==> src/rtl/signal_phase_controller.sv <==
// Phase sequencer for the signal-timer/distance subtractor: generates the
// seconds tick, loads phase durations and cycles GREEN -> YELLOW -> RED.
module signal_phase_controller #(
    parameter int TICK_DIV    = 50000000,
    parameter int GREEN_TIME  = 30,
    parameter int YELLOW_TIME = 5,
    parameter int RED_TIME    = 25
) (
    input  logic       clock,
    input  logic       reset,
    input  logic       enable,
    input  logic       hold,
    input  logic       signal_switch,
    input  logic       signal_reached,
    output logic       seconds_tick,
    output logic       valid_data,
    output logic       sub_enable,
    output logic [5:0] data_in,
    output logic [2:0] light,
    output logic       phase_done,
    output logic       vehicle_warn,
    output logic [7:0] cycle_count
);

    localparam int CW = $clog2(TICK_DIV);
    localparam logic [CW-1:0] TICK_LAST = CW'(TICK_DIV - 1);

    localparam logic [1:0] S_IDLE   = 2'd0;
    localparam logic [1:0] S_LOAD   = 2'd1;
    localparam logic [1:0] S_COUNT  = 2'd2;
    localparam logic [1:0] S_SWITCH = 2'd3;

    localparam logic [1:0] P_GREEN  = 2'd0;
    localparam logic [1:0] P_YELLOW = 2'd1;
    localparam logic [1:0] P_RED    = 2'd2;

    logic [1:0]    r_state, w_state_nxt;
    logic [1:0]    r_phase, w_phase_nxt;
    logic [CW-1:0] r_tick_cnt, w_tick_cnt_nxt;
    logic [7:0]    r_cycle_cnt, w_cycle_cnt_nxt;
    logic          w_running;

    // Hold gates both the prescaler and the exit from COUNT.
    assign w_running = (r_state == S_COUNT) && !hold;

    always_comb begin
        w_state_nxt     = r_state;
        w_phase_nxt     = r_phase;
        w_tick_cnt_nxt  = r_tick_cnt;
        w_cycle_cnt_nxt = r_cycle_cnt;
        if (!enable) begin
            w_state_nxt    = S_IDLE;
            w_phase_nxt    = P_GREEN;
            w_tick_cnt_nxt = '0;
        end else begin
            case (r_state)
                S_IDLE: w_state_nxt = S_LOAD;
                S_LOAD: begin
                    w_tick_cnt_nxt = '0;
                    w_state_nxt    = S_COUNT;
                end
                S_COUNT: begin
                    if (!hold) begin
                        w_tick_cnt_nxt = (r_tick_cnt == TICK_LAST) ? '0 : r_tick_cnt + CW'(1);
                        if (signal_switch) w_state_nxt = S_SWITCH;
                    end
                end
                default: begin
                    w_state_nxt = S_LOAD;
                    case (r_phase)
                        P_GREEN:  w_phase_nxt = P_YELLOW;
                        P_YELLOW: w_phase_nxt = P_RED;
                        default: begin
                            w_phase_nxt     = P_GREEN;
                            w_cycle_cnt_nxt = r_cycle_cnt + 8'd1;
                        end
                    endcase
                end
            endcase
        end
    end

    always_ff @(posedge clock or negedge reset) begin
        if (!reset) begin
            r_state     <= S_IDLE;
            r_phase     <= P_GREEN;
            r_tick_cnt  <= '0;
            r_cycle_cnt <= '0;
        end else begin
            r_state     <= w_state_nxt;
            r_phase     <= w_phase_nxt;
            r_tick_cnt  <= w_tick_cnt_nxt;
            r_cycle_cnt <= w_cycle_cnt_nxt;
        end
    end

    assign seconds_tick = w_running && (r_tick_cnt == TICK_LAST);
    assign valid_data   = (r_state == S_LOAD);
    assign sub_enable   = (r_state == S_LOAD) || w_running;
    assign phase_done   = (r_state == S_SWITCH);
    assign vehicle_warn = signal_reached && (r_state == S_COUNT) && (r_phase != P_GREEN);
    assign cycle_count  = r_cycle_cnt;

    always_comb begin
        case (r_phase)
            P_YELLOW: data_in = 6'(YELLOW_TIME);
            P_RED:    data_in = 6'(RED_TIME);
            default:  data_in = 6'(GREEN_TIME);
        endcase
    end

    // IDLE shows red regardless of the phase register.
    always_comb begin
        if (r_state == S_IDLE) light = 3'b100;
        else begin
            case (r_phase)
                P_YELLOW: light = 3'b010;
                P_RED:    light = 3'b100;
                default:  light = 3'b001;
            endcase
        end
    end

endmodule

==> config.mk <==
export PLATFORM = asap7
export DESIGN_NAME = signal_phase_controller
export DESIGN_NICKNAME = d
export VERILOG_FILES = /design/src/rtl/signal_phase_controller.sv
export SDC_FILE = /design/constraint.sdc
export NUM_CORES = 1
export LEC_CHECK = 0
export BUFFER_PORTS_ARGS = -buffer_cell BUFx2_ASAP7_75t_R
export CAP_MARGIN = 5
export CORE_ASPECT_RATIO = 1.5
export CORE_MARGIN = 1
export CORE_UTILIZATION = 50
export CORNER = WC
export CTS_CLUSTER_SIZE = 25
export DETAILED_ROUTE_END_ITERATION = 16
export PLACE_DENSITY = 0.68
export REMOVE_ABC_BUFFERS = 1
export SYNTH_ARGS = -nofsm -noshare
export SYNTH_HDL_FRONTEND = slang
export SYNTH_SLANG_ARGS = --single-unit
==> constraint.sdc <==
# times in ps, capacitances in fF
create_clock -name clock -period 1125 [get_ports clock]
set_input_delay 168.75 -clock clock [delete_from_list [all_inputs] [get_ports clock]]
set_output_delay 168.75 -clock clock [all_outputs]
set_load 2 [all_outputs]
* After elaboration in Yosys (flattened, before gate mapping)
Index checks and enable logic that the tools add are counted.
Operators by class: bitwise logic cells 2, $mul 0, reduce and logical (&&, ||, !) cells 14, shift-type cells 0, equality and inequality tests 10, magnitude comparators 0, divide/modulo/power cells 0, muxes and demuxes 14, add/sub/neg operators 2
Operator list (number):
- two-way mux 26 bit | 3
- one-hot mux 26 bit (2 select lines) | 1
- adder 26 x 1 -> 26 bit (second input constant) | 1
- == test 26 bit (second input constant) | 1
- two-way mux 2 bit | 5
- one-hot mux 5 bit (2 select lines) | 1
- adder 8 x 1 -> 8 bit (second input constant) | 1
- one-hot mux 2 bit (2 select lines) | 2
- == test 2 bit (second input constant) | 3
- != test 3 bit (second input constant) | 2
- one-hot mux 3 bit (2 select lines) | 1
- == test 2 x 1 -> 1 bit (second input constant) | 2
- logical AND 1 bit | 4
- zero test 2 bit | 2
- AND reduction 2 bit | 2
- two-way mux 3 bit | 1
- != test 3 x 1 -> 1 bit (second input constant) | 1
- AND reduction 3 bit | 1
- OR reduction 3 bit | 1
- != test 2 bit (second input constant) | 1
- inverter 1 bit | 2
- nonzero test 2 bit | 1
- OR reduction 2 bit | 1
- zero test 1 bit | 1
- logical OR 1 bit | 1
Storage, ports and cells: bits in read-only memories 0, memories 0, bits in writable memories 0, bits in latches 0, register bits 38

* Logic depth before layout (Yosys ltp)
Gate-level depths: netlist (run 1).
word-level depth 5, mapped depth 8

* Worst setup path before layout (run 1)
Ideal clock, no wire load.
path kind flip-flop to output port, start point register r_tick_cnt[12], end point output port seconds_tick, required time 956.2 ps, cell stages (with the launch flop) 6, buffers on the path 0, setup slack 580.4 ps, data arrival time 375.8 ps, cell sequence DFFASRHQNx1 OR4x1 OR4x1 OR5x1 OR3x1 INVx1
Between the ends: word-level cells in the longest chain between the ends 2
RTL lines:
- start, declared | RTL line 39 | logic [CW-1:0] r_tick_cnt, w_tick_cnt_nxt;
- start signal, assigned | RTL line 92 | r_tick_cnt <= w_tick_cnt_nxt;
- == test 26 bit | RTL line 97 | assign seconds_tick = w_running && (r_tick_cnt == TICK_LAST);
- logical AND 1 bit | RTL line 97
- end, declared | RTL line 15 | output logic seconds_tick,
Every way passes these cells.

* Worst setup path in the final report (run 1)
Same ends and word-level chain as after synthesis.

==> results.json, run 1 <==
{
  "cts_made_buffers": 5,
  "fin_cells": 327,
  "ff_latch_area_um2": 14.4,
  "n_fill_cell": 333,
  "dp.final_hpwl_um": 346,
  "avgRoutedWirePerCell_um": 1.44,
  "numClockSinks": 38,
  "setup_viol": 0,
  "die_w_um": 8.31,
  "ys_seq_area_frac": 0.482,
  "crit_fanout": 4,
  "fmax_ghz": 1.47,
  "via_per_inst": 6.04,
  "drt_pre_antenna_iters": 2,
  "hold_path.class": "reg2reg",
  "synth_top_area_cell": "DFFASRHQNx1",
  "first_iter_violations": 49,
  "power_frac_seq": 0.409,
  "tns_ps": 0,
  "slew_headroom": 0.236,
  "arrival_ps": 513,
  "switchingPower_mw": 0.0174,
  "synth_top_cells_by_area": "DFFASRHQNx1 48%, OAI21x1 7.0%, OR3x1 5.3%, OA211x2 4.7%, XNOR2x2 4.3%",
  "ys_ff_latch": 38,
  "postSynthCellCount": 204,
  "crit_required_ps": 956,
  "worst_slew_pin_slew_ps": 244,
  "clk_pin_slew_ps": 57,
  "cts_setup_buffers": 0,
  "fin_crit_sh": 0.606,
  "post-synth-top-count-cell": "DFFASRHQNx1",
  "p_leak_nw": 332,
  "die_area_um2": 95.3,
  "cts_tree": "built",
  "fin_nets": 264,
  "whs_ps": 101,
  "n_antenna_cell": 0,
  "skew_ps": 8.53,
  "start_kind": "register",
  "grt_setup_unrepaired": "no",
  "wl_m3_um": 251,
  "synth_cell_types": 23,
  "wl_m4_um": 27,
  "start_util": 0.520,
  "numPortBuffers": 26,
  "postCtsHoldBufs": 0,
  "switching_share": 0.337,
  "combPwrFrac": 0.200,
  "die_h_um": 11.5,
  "ios": 28,
  "end_kind": "output port",
  "vias": 1974,
  "slew_violations": 0,
  "cts-resized-gates": 0,
  "yosysWarnings": 1,
  "coreArea_um2": 57.5,
  "p_int_mw": 0.0339,
  "synth_top_area_share": 0.482,
  "crit_type": "reg2out",
  "clockRootBuffer": "BUFx2",
  "cap_violations": 0,
  "avgSynthCellArea_um2": 0.147,
  "grt_usage": 0.0649,
  "wirelength_um": 472,
  "status": "finished clean",
  "netlist_area_um2": 29.9,
  "area_delta_synth_final_pct": 16.4,
  "drive_gt1_frac": 0.301,
  "grt_max_degree": 39,
  "drt-m2-wl_um": 175,
  "post-route-min-period_ps": 681,
  "synthTopCellsByCount": "38 x DFFASRHQNx1, 25 x INVx1, 18 x OAI21x1, 18 x OR3x1",
  "clock_path_buffers": 2,
  "antenna_left": 0,
  "finalHoldViolations": 0,
  "drcViolationCount": 0,
  "rows": 34,
  "peakVddDrop_mv": 0.388,
  "synth-async-reset-ratio": 1.00,
  "clkPwrFrac": 0.391,
  "dp_cells": 319,
  "htreeDepth": 2,
  "place_congestion": 0.519,
  "synth_flop_cell": "DFFASRHQNx1",
  "clock_latency_ps": 79,
  "multi_input_area_um2": 12.9,
  "grt_pass1_wl_um": 804,
  "gr-total-overflow": 0,
  "grt_pass1_vias": 1832,
  "p_per_area_nw_per_um2": 1480
}
[per-layer routing]
metal / vias to the layer above / part of all wire / GRT usage
M1: 746 / - / -
M2: 1133 / 0.37 / 0.135
M3: 76 / 0.53 / 0.139
M4: 19 / 0.057 / 0.0199
M5: 0 / 0.034 / 0.0228
M6: 0 / 0 / 0
M7: - / 0 / 0
[cell usage in the layout (no fill, tap or decap), types with 8 or more instances in the layout]
cell type	n
INVx1	25
OA211x2	12
AND3x1	14
OR3x1	18
XNOR2x2	8
BUFx2	31
NAND2x1	11
OAI21x1	18
TIEHIx1	38
AND2x2	11
DFFASRHQNx1	38
[state kept, by name (all words and copies together), names as in the netlist]
signal	flops
r_tick_cnt	26
cycle_count	8
r_phase	2
r_state	2
[cell families (layout without fill, tap and decap cells)]
family,count (synthesis),after routing,share of synthesized area
AO/OA/AOI/OAI,38,38,0.142
XOR/XNOR,11,11,0.0590
buffers and inverters,41,59,0.0844
flip-flops,38,38,0.482
other,2,39,0.00293
AND/OR/NAND/NOR,74,74,0.229
[power groups by stage]
stage	Sequential, mW	Combinational, mW	Clock [mW]
after floorplan	0.0217	0.00711	0
after global placement	0.0218	0.0105	0
after detailed placement	0.0218	0.0104	0
after CTS	0.0212	0.0105	0.0207
after global routing	0.0213	0.0111	0.0215
final	0.0212	0.0103	0.0202
[layout make-up]
cell class	instances	area share
inverter	25	0.0314
tie	39	0.0490
clock buffer	7	0.0222
clock inverter	1	0.00209
sequential	38	0.414
timing repair buffer	26	0.0545
multi-input combinational	123	0.370
tap	68	0.0570
[critical path: stages (launching register included)]
cell	delay (ps)
DFFASRHQNx1	122
OR4x1	73
OR4x1	62
OR5x1	82
OR3x1	50
INVx1	14
BUFx2	30
[path summary, 6_finish.rpt]
| check | end | slack (ps) | from | cells past startpoint |
|---|---|---|---|---|
| min reg2reg | cycle_count[3] | 101 | cycle_count[2] | 2 |
| min | cycle_count[3] | 101 | cycle_count[2] | 2 |
| max reg2reg | r_tick_cnt[16] | 545 | r_tick_cnt[0] | 6 |
| max | seconds_tick | 444 | r_tick_cnt[12] | 6 |
| max in group asynchronous | cycle_count[2] | 939 | reset | 1 |
| min in group asynchronous | r_tick_cnt[17] | 130 | reset | 1 |
[metrics by stage]
| step | setup slack (ps) | power, mW | instance area, um^2 | util |
|---|---|---|---|---|
| 2_1_floorplan | 580 | 0.0288 | 30.1 | - |
| 3_5_place_dp | 538 | 0.0323 | 34.0 | 0.591 |
| 3_3_place_gp | 542 | 0.0323 | 34.0 | 0.591 |
| 5_1_grt | 424 | 0.0538 | 34.8 | 0.605 |
| 4_1_cts | 440 | 0.0523 | 34.8 | 0.605 |
| 6_report | 444 | 0.0517 | 34.8 | 0.605 |
Power figures use the tool's default switching activity.
==> inputs of run 2 (changes only) <==
--- a/config.mk
+++ b/config.mk
@@ -5,6 +5,7 @@
 export SDC_FILE = /design/constraint.sdc
 export NUM_CORES = 1
 export LEC_CHECK = 0
+export ABC_AREA = 1
 export BUFFER_PORTS_ARGS = -buffer_cell BUFx2_ASAP7_75t_R
 export CAP_MARGIN = 5
 export CORE_ASPECT_RATIO = 1.5
@@ -13,7 +14,7 @@
 export CORNER = WC
 export CTS_CLUSTER_SIZE = 25
 export DETAILED_ROUTE_END_ITERATION = 16
-export PLACE_DENSITY = 0.68
+export PLACE_DENSITY = 0.67
 export REMOVE_ABC_BUFFERS = 1
 export SYNTH_ARGS = -nofsm -noshare
 export SYNTH_HDL_FRONTEND = slang
==> constraint.sdc (replaced) <==
# times in ps, capacitances in fF
create_clock -name clock -period 670 [get_ports clock]
set_input_delay 100.5 -clock clock [delete_from_list [all_inputs] [get_ports clock]]
set_output_delay 100.5 -clock clock [all_outputs]
set_load 2 [all_outputs]
==> run 2 against run 1 <==
Net effect: first-iteration DRC count shrank 73%; worst hold slack lost 80 ps; cell area grew 36%; combinational power grew 99%; clock skew shrank 3.7 ps; routed wire length grew 50%; total power grew 69%; core utilization shrank 2.7 points; sequential share of layout area shrank 11 points; largest cell class is now multi-input combinational cells.
==> results.json, run 2 <==
{
  "status": "finished clean",
  "drive_gt1_frac": 0.331,
  "grt_pass1_wl_um": 1170,
  "peakVddDrop_mv": 0.810,
  "cts_setup_buffers": 0,
  "r2r-end": "r_tick_cnt[9]",
  "yosysWarnings": 1,
  "p_leak_nw": 481,
  "clock_path_buffers": 2,
  "cts-resized-gates": 0,
  "vias": 2456,
  "via_per_inst": 5.53,
  "ys_ff_latch": 38,
  "synth_cell_types": 35,
  "clock_latency_ps": 81,
  "drcViolationCount": 0,
  "start_util": 0.510,
  "die_h_um": 13.2,
  "post-synth-top-count-cell": "NOR2x1",
  "cts_tree": "built",
  "grt_pass1_vias": 2499,
  "crit_type": "reg2out",
  "avgRoutedWirePerCell_um": 1.59,
  "coreArea_um2": 81.9,
  "crit_required_ps": 570,
  "slew_headroom": 0.238,
  "clockRootBuffer": "BUFx4",
  "r2r_cells": 8,
  "start_kind": "register",
  "clk_pin_slew_ps": 33,
  "wl_m4_um": 38,
  "synth-async-reset-ratio": 1.00,
  "drt_pre_antenna_iters": 4,
  "netlist_area_um2": 41.8,
  "cap_violations": 0,
  "numClockSinks": 38,
  "largest_register": "r_tick_cnt",
  "fin_nets": 369,
  "synth_top_cells_by_area": "DFFASRHQNx1 34%, NOR2x1 12%, NAND2x1 7.7%, NOR2x2 6.3%, NOR3x2 4.9%",
  "n_antenna_cell": 0,
  "htreeDepth": 2,
  "synthTopCellsByCount": "56 x NOR2x1, 38 x DFFASRHQNx1, 37 x NAND2x1, 35 x INVx1",
  "synth_top_area_cell": "DFFASRHQNx1",
  "synth_flop_cell": "DFFASRHQNx1",
  "cts_made_buffers": 5,
  "r2r-start": "r_state[0]",
  "n_fill_cell": 486,
  "arrival_ps": 423,
  "largest_reg_flops": 26,
  "grt_setup_unrepaired": "no",
  "dp.final_hpwl_um": 579,
  "fin_crit_sh": 0.782,
  "first_iter_violations": 13,
  "antenna_left": 0,
  "fmax_ghz": 1.91,
  "ios": 28,
  "area_delta_synth_final_pct": 13.3,
  "hold_path.class": "in2async",
  "final_cell_mix": "56 x NOR2x1, 38 x DFFASRHQNx1, 38 x TIEHIx1, 37 x NAND2x1, 35 x INVx1",
  "wl_m3_um": 410,
  "worst_slew_pin_slew_ps": 244,
  "drt-m2-wl_um": 233,
  "end_kind": "output port",
  "crit_fanout": 4,
  "postSynthCellCount": 300,
  "p_total_mw": 0.0874,
  "grt_usage": 0.0750,
  "skew_ps": 4.78,
  "slew_violations": 0,
  "postCtsHoldBufs": 0,
  "place_congestion": 0.571,
  "r2r_slack_ps": 194,
  "numPortBuffers": 26,
  "gr-total-overflow": 0,
  "finalHoldViolations": 0,
  "rows": 41,
  "wirelength_um": 706,
  "synth_top_area_share": 0.345,
  "final_common_cell": "NOR2x1",
  "setup_viol": 0,
  "ys_seq_area_frac": 0.345,
  "die_w_um": 9.46,
  "avgSynthCellArea_um2": 0.139,
  "post-route-min-period_ps": 524,
  "p_per_area_nw_per_um2": 1850,
  "grt_max_degree": 26,
  "die_area_um2": 125,
  "tns_ps": 0
}
[run 2: cell count changes after synthesis, moves of 10 or more]
cell,delta
OA211x2,-11
NOR2x1,+56
OR3x1,-18
INVx1,+10
NAND2x1,+26
NOR2x2,+18
NAND2x2,+10
BUFx2,-10
OAI21x1,-12
[run 2: logic make-up after synthesis]
group	after synthesis	synth area share
AOI/OAI and AO/OA	23	0.0586
buffers and inverters	49	0.0723
xor gates and xnor gates	13	0.0506
other	2	0.00209
DFF	38	0.345
and+or+nand+nor	175	0.472
[run 2: power breakdown]
| part | total (mW) | switching [mW] | internal (mW) |
|---|---|---|---|
| logic | 0.0205 | 0.0137 | 0.00641 |
| registers | 0.0356 | 0.00225 | 0.0333 |
| clock network | 0.0313 | 0.0168 | 0.0145 |
| total | 0.0874 | 0.0327 | 0.0542 |
[run 2: area by class of cell]
| class | count | area, um^2 | area share |
|---|---|---|---|
| Multi-Input combinational cell | 211 | 24.3 | 0.513 |
| Sequential cell | 38 | 14.4 | 0.304 |
| Tap cell | 82 | 2.39 | 0.0505 |
| Timing Repair Buffer | 27 | 1.97 | 0.0416 |
| Inverter | 41 | 1.91 | 0.0404 |
| Tie cell | 39 | 1.71 | 0.0360 |
| Clock buffer | 6 | 0.685 | 0.0145 |
[run 2: worst max-delay path, stage by stage (launching register included)]
cell and delay, ps:
DFFASRHQNx1 126, NOR2x1 39, AND2x2 49, AND3x1 42
AND4x1 50, BUFx2 35
[run 2: worst max path at each step]
stage	slack [ps]	endpoint	depth (start not counted)	from
CTS	145	seconds_tick	5	r_tick_cnt[21]
global route	131	seconds_tick	5	r_tick_cnt[21]
global placement	199	r_tick_cnt[9]	8	r_state[0]
detailed placement	195	r_tick_cnt[9]	8	r_state[0]
finish	146	seconds_tick	5	r_tick_cnt[21]
floorplan	234	r_tick_cnt[9]	8	r_state[0]
[run 2: per-layer routing]
| layer | up-vias | GRT usage | share of wire |
|---|---|---|---|
| M7 | - | 0 | 0 |
| M5 | 0 | 0.0261 | 0.033 |
| M1 | 985 | - | - |
| M3 | 76 | 0.174 | 0.58 |
| M6 | 0 | 0 | 0 |
| M4 | 24 | 0.0219 | 0.054 |
| M2 | 1371 | 0.139 | 0.33 |
[run 2: through the flow]
step / hold slack (ps) / std cells / instance area (um^2) / worst slack, ps / util
floorplan: 72.3 / 329 / 42.3 / 234 / -
global placement: 104 / 438 / 46.6 / 199 / 0.570
detailed placement: 105 / 438 / 46.6 / 195 / 0.570
CTS: 20.9 / 444 / 47.3 / 145 / 0.578
global route: 19.0 / 444 / 47.3 / 131 / 0.578
finish: 21.8 / 444 / 47.3 / 146 / 0.578
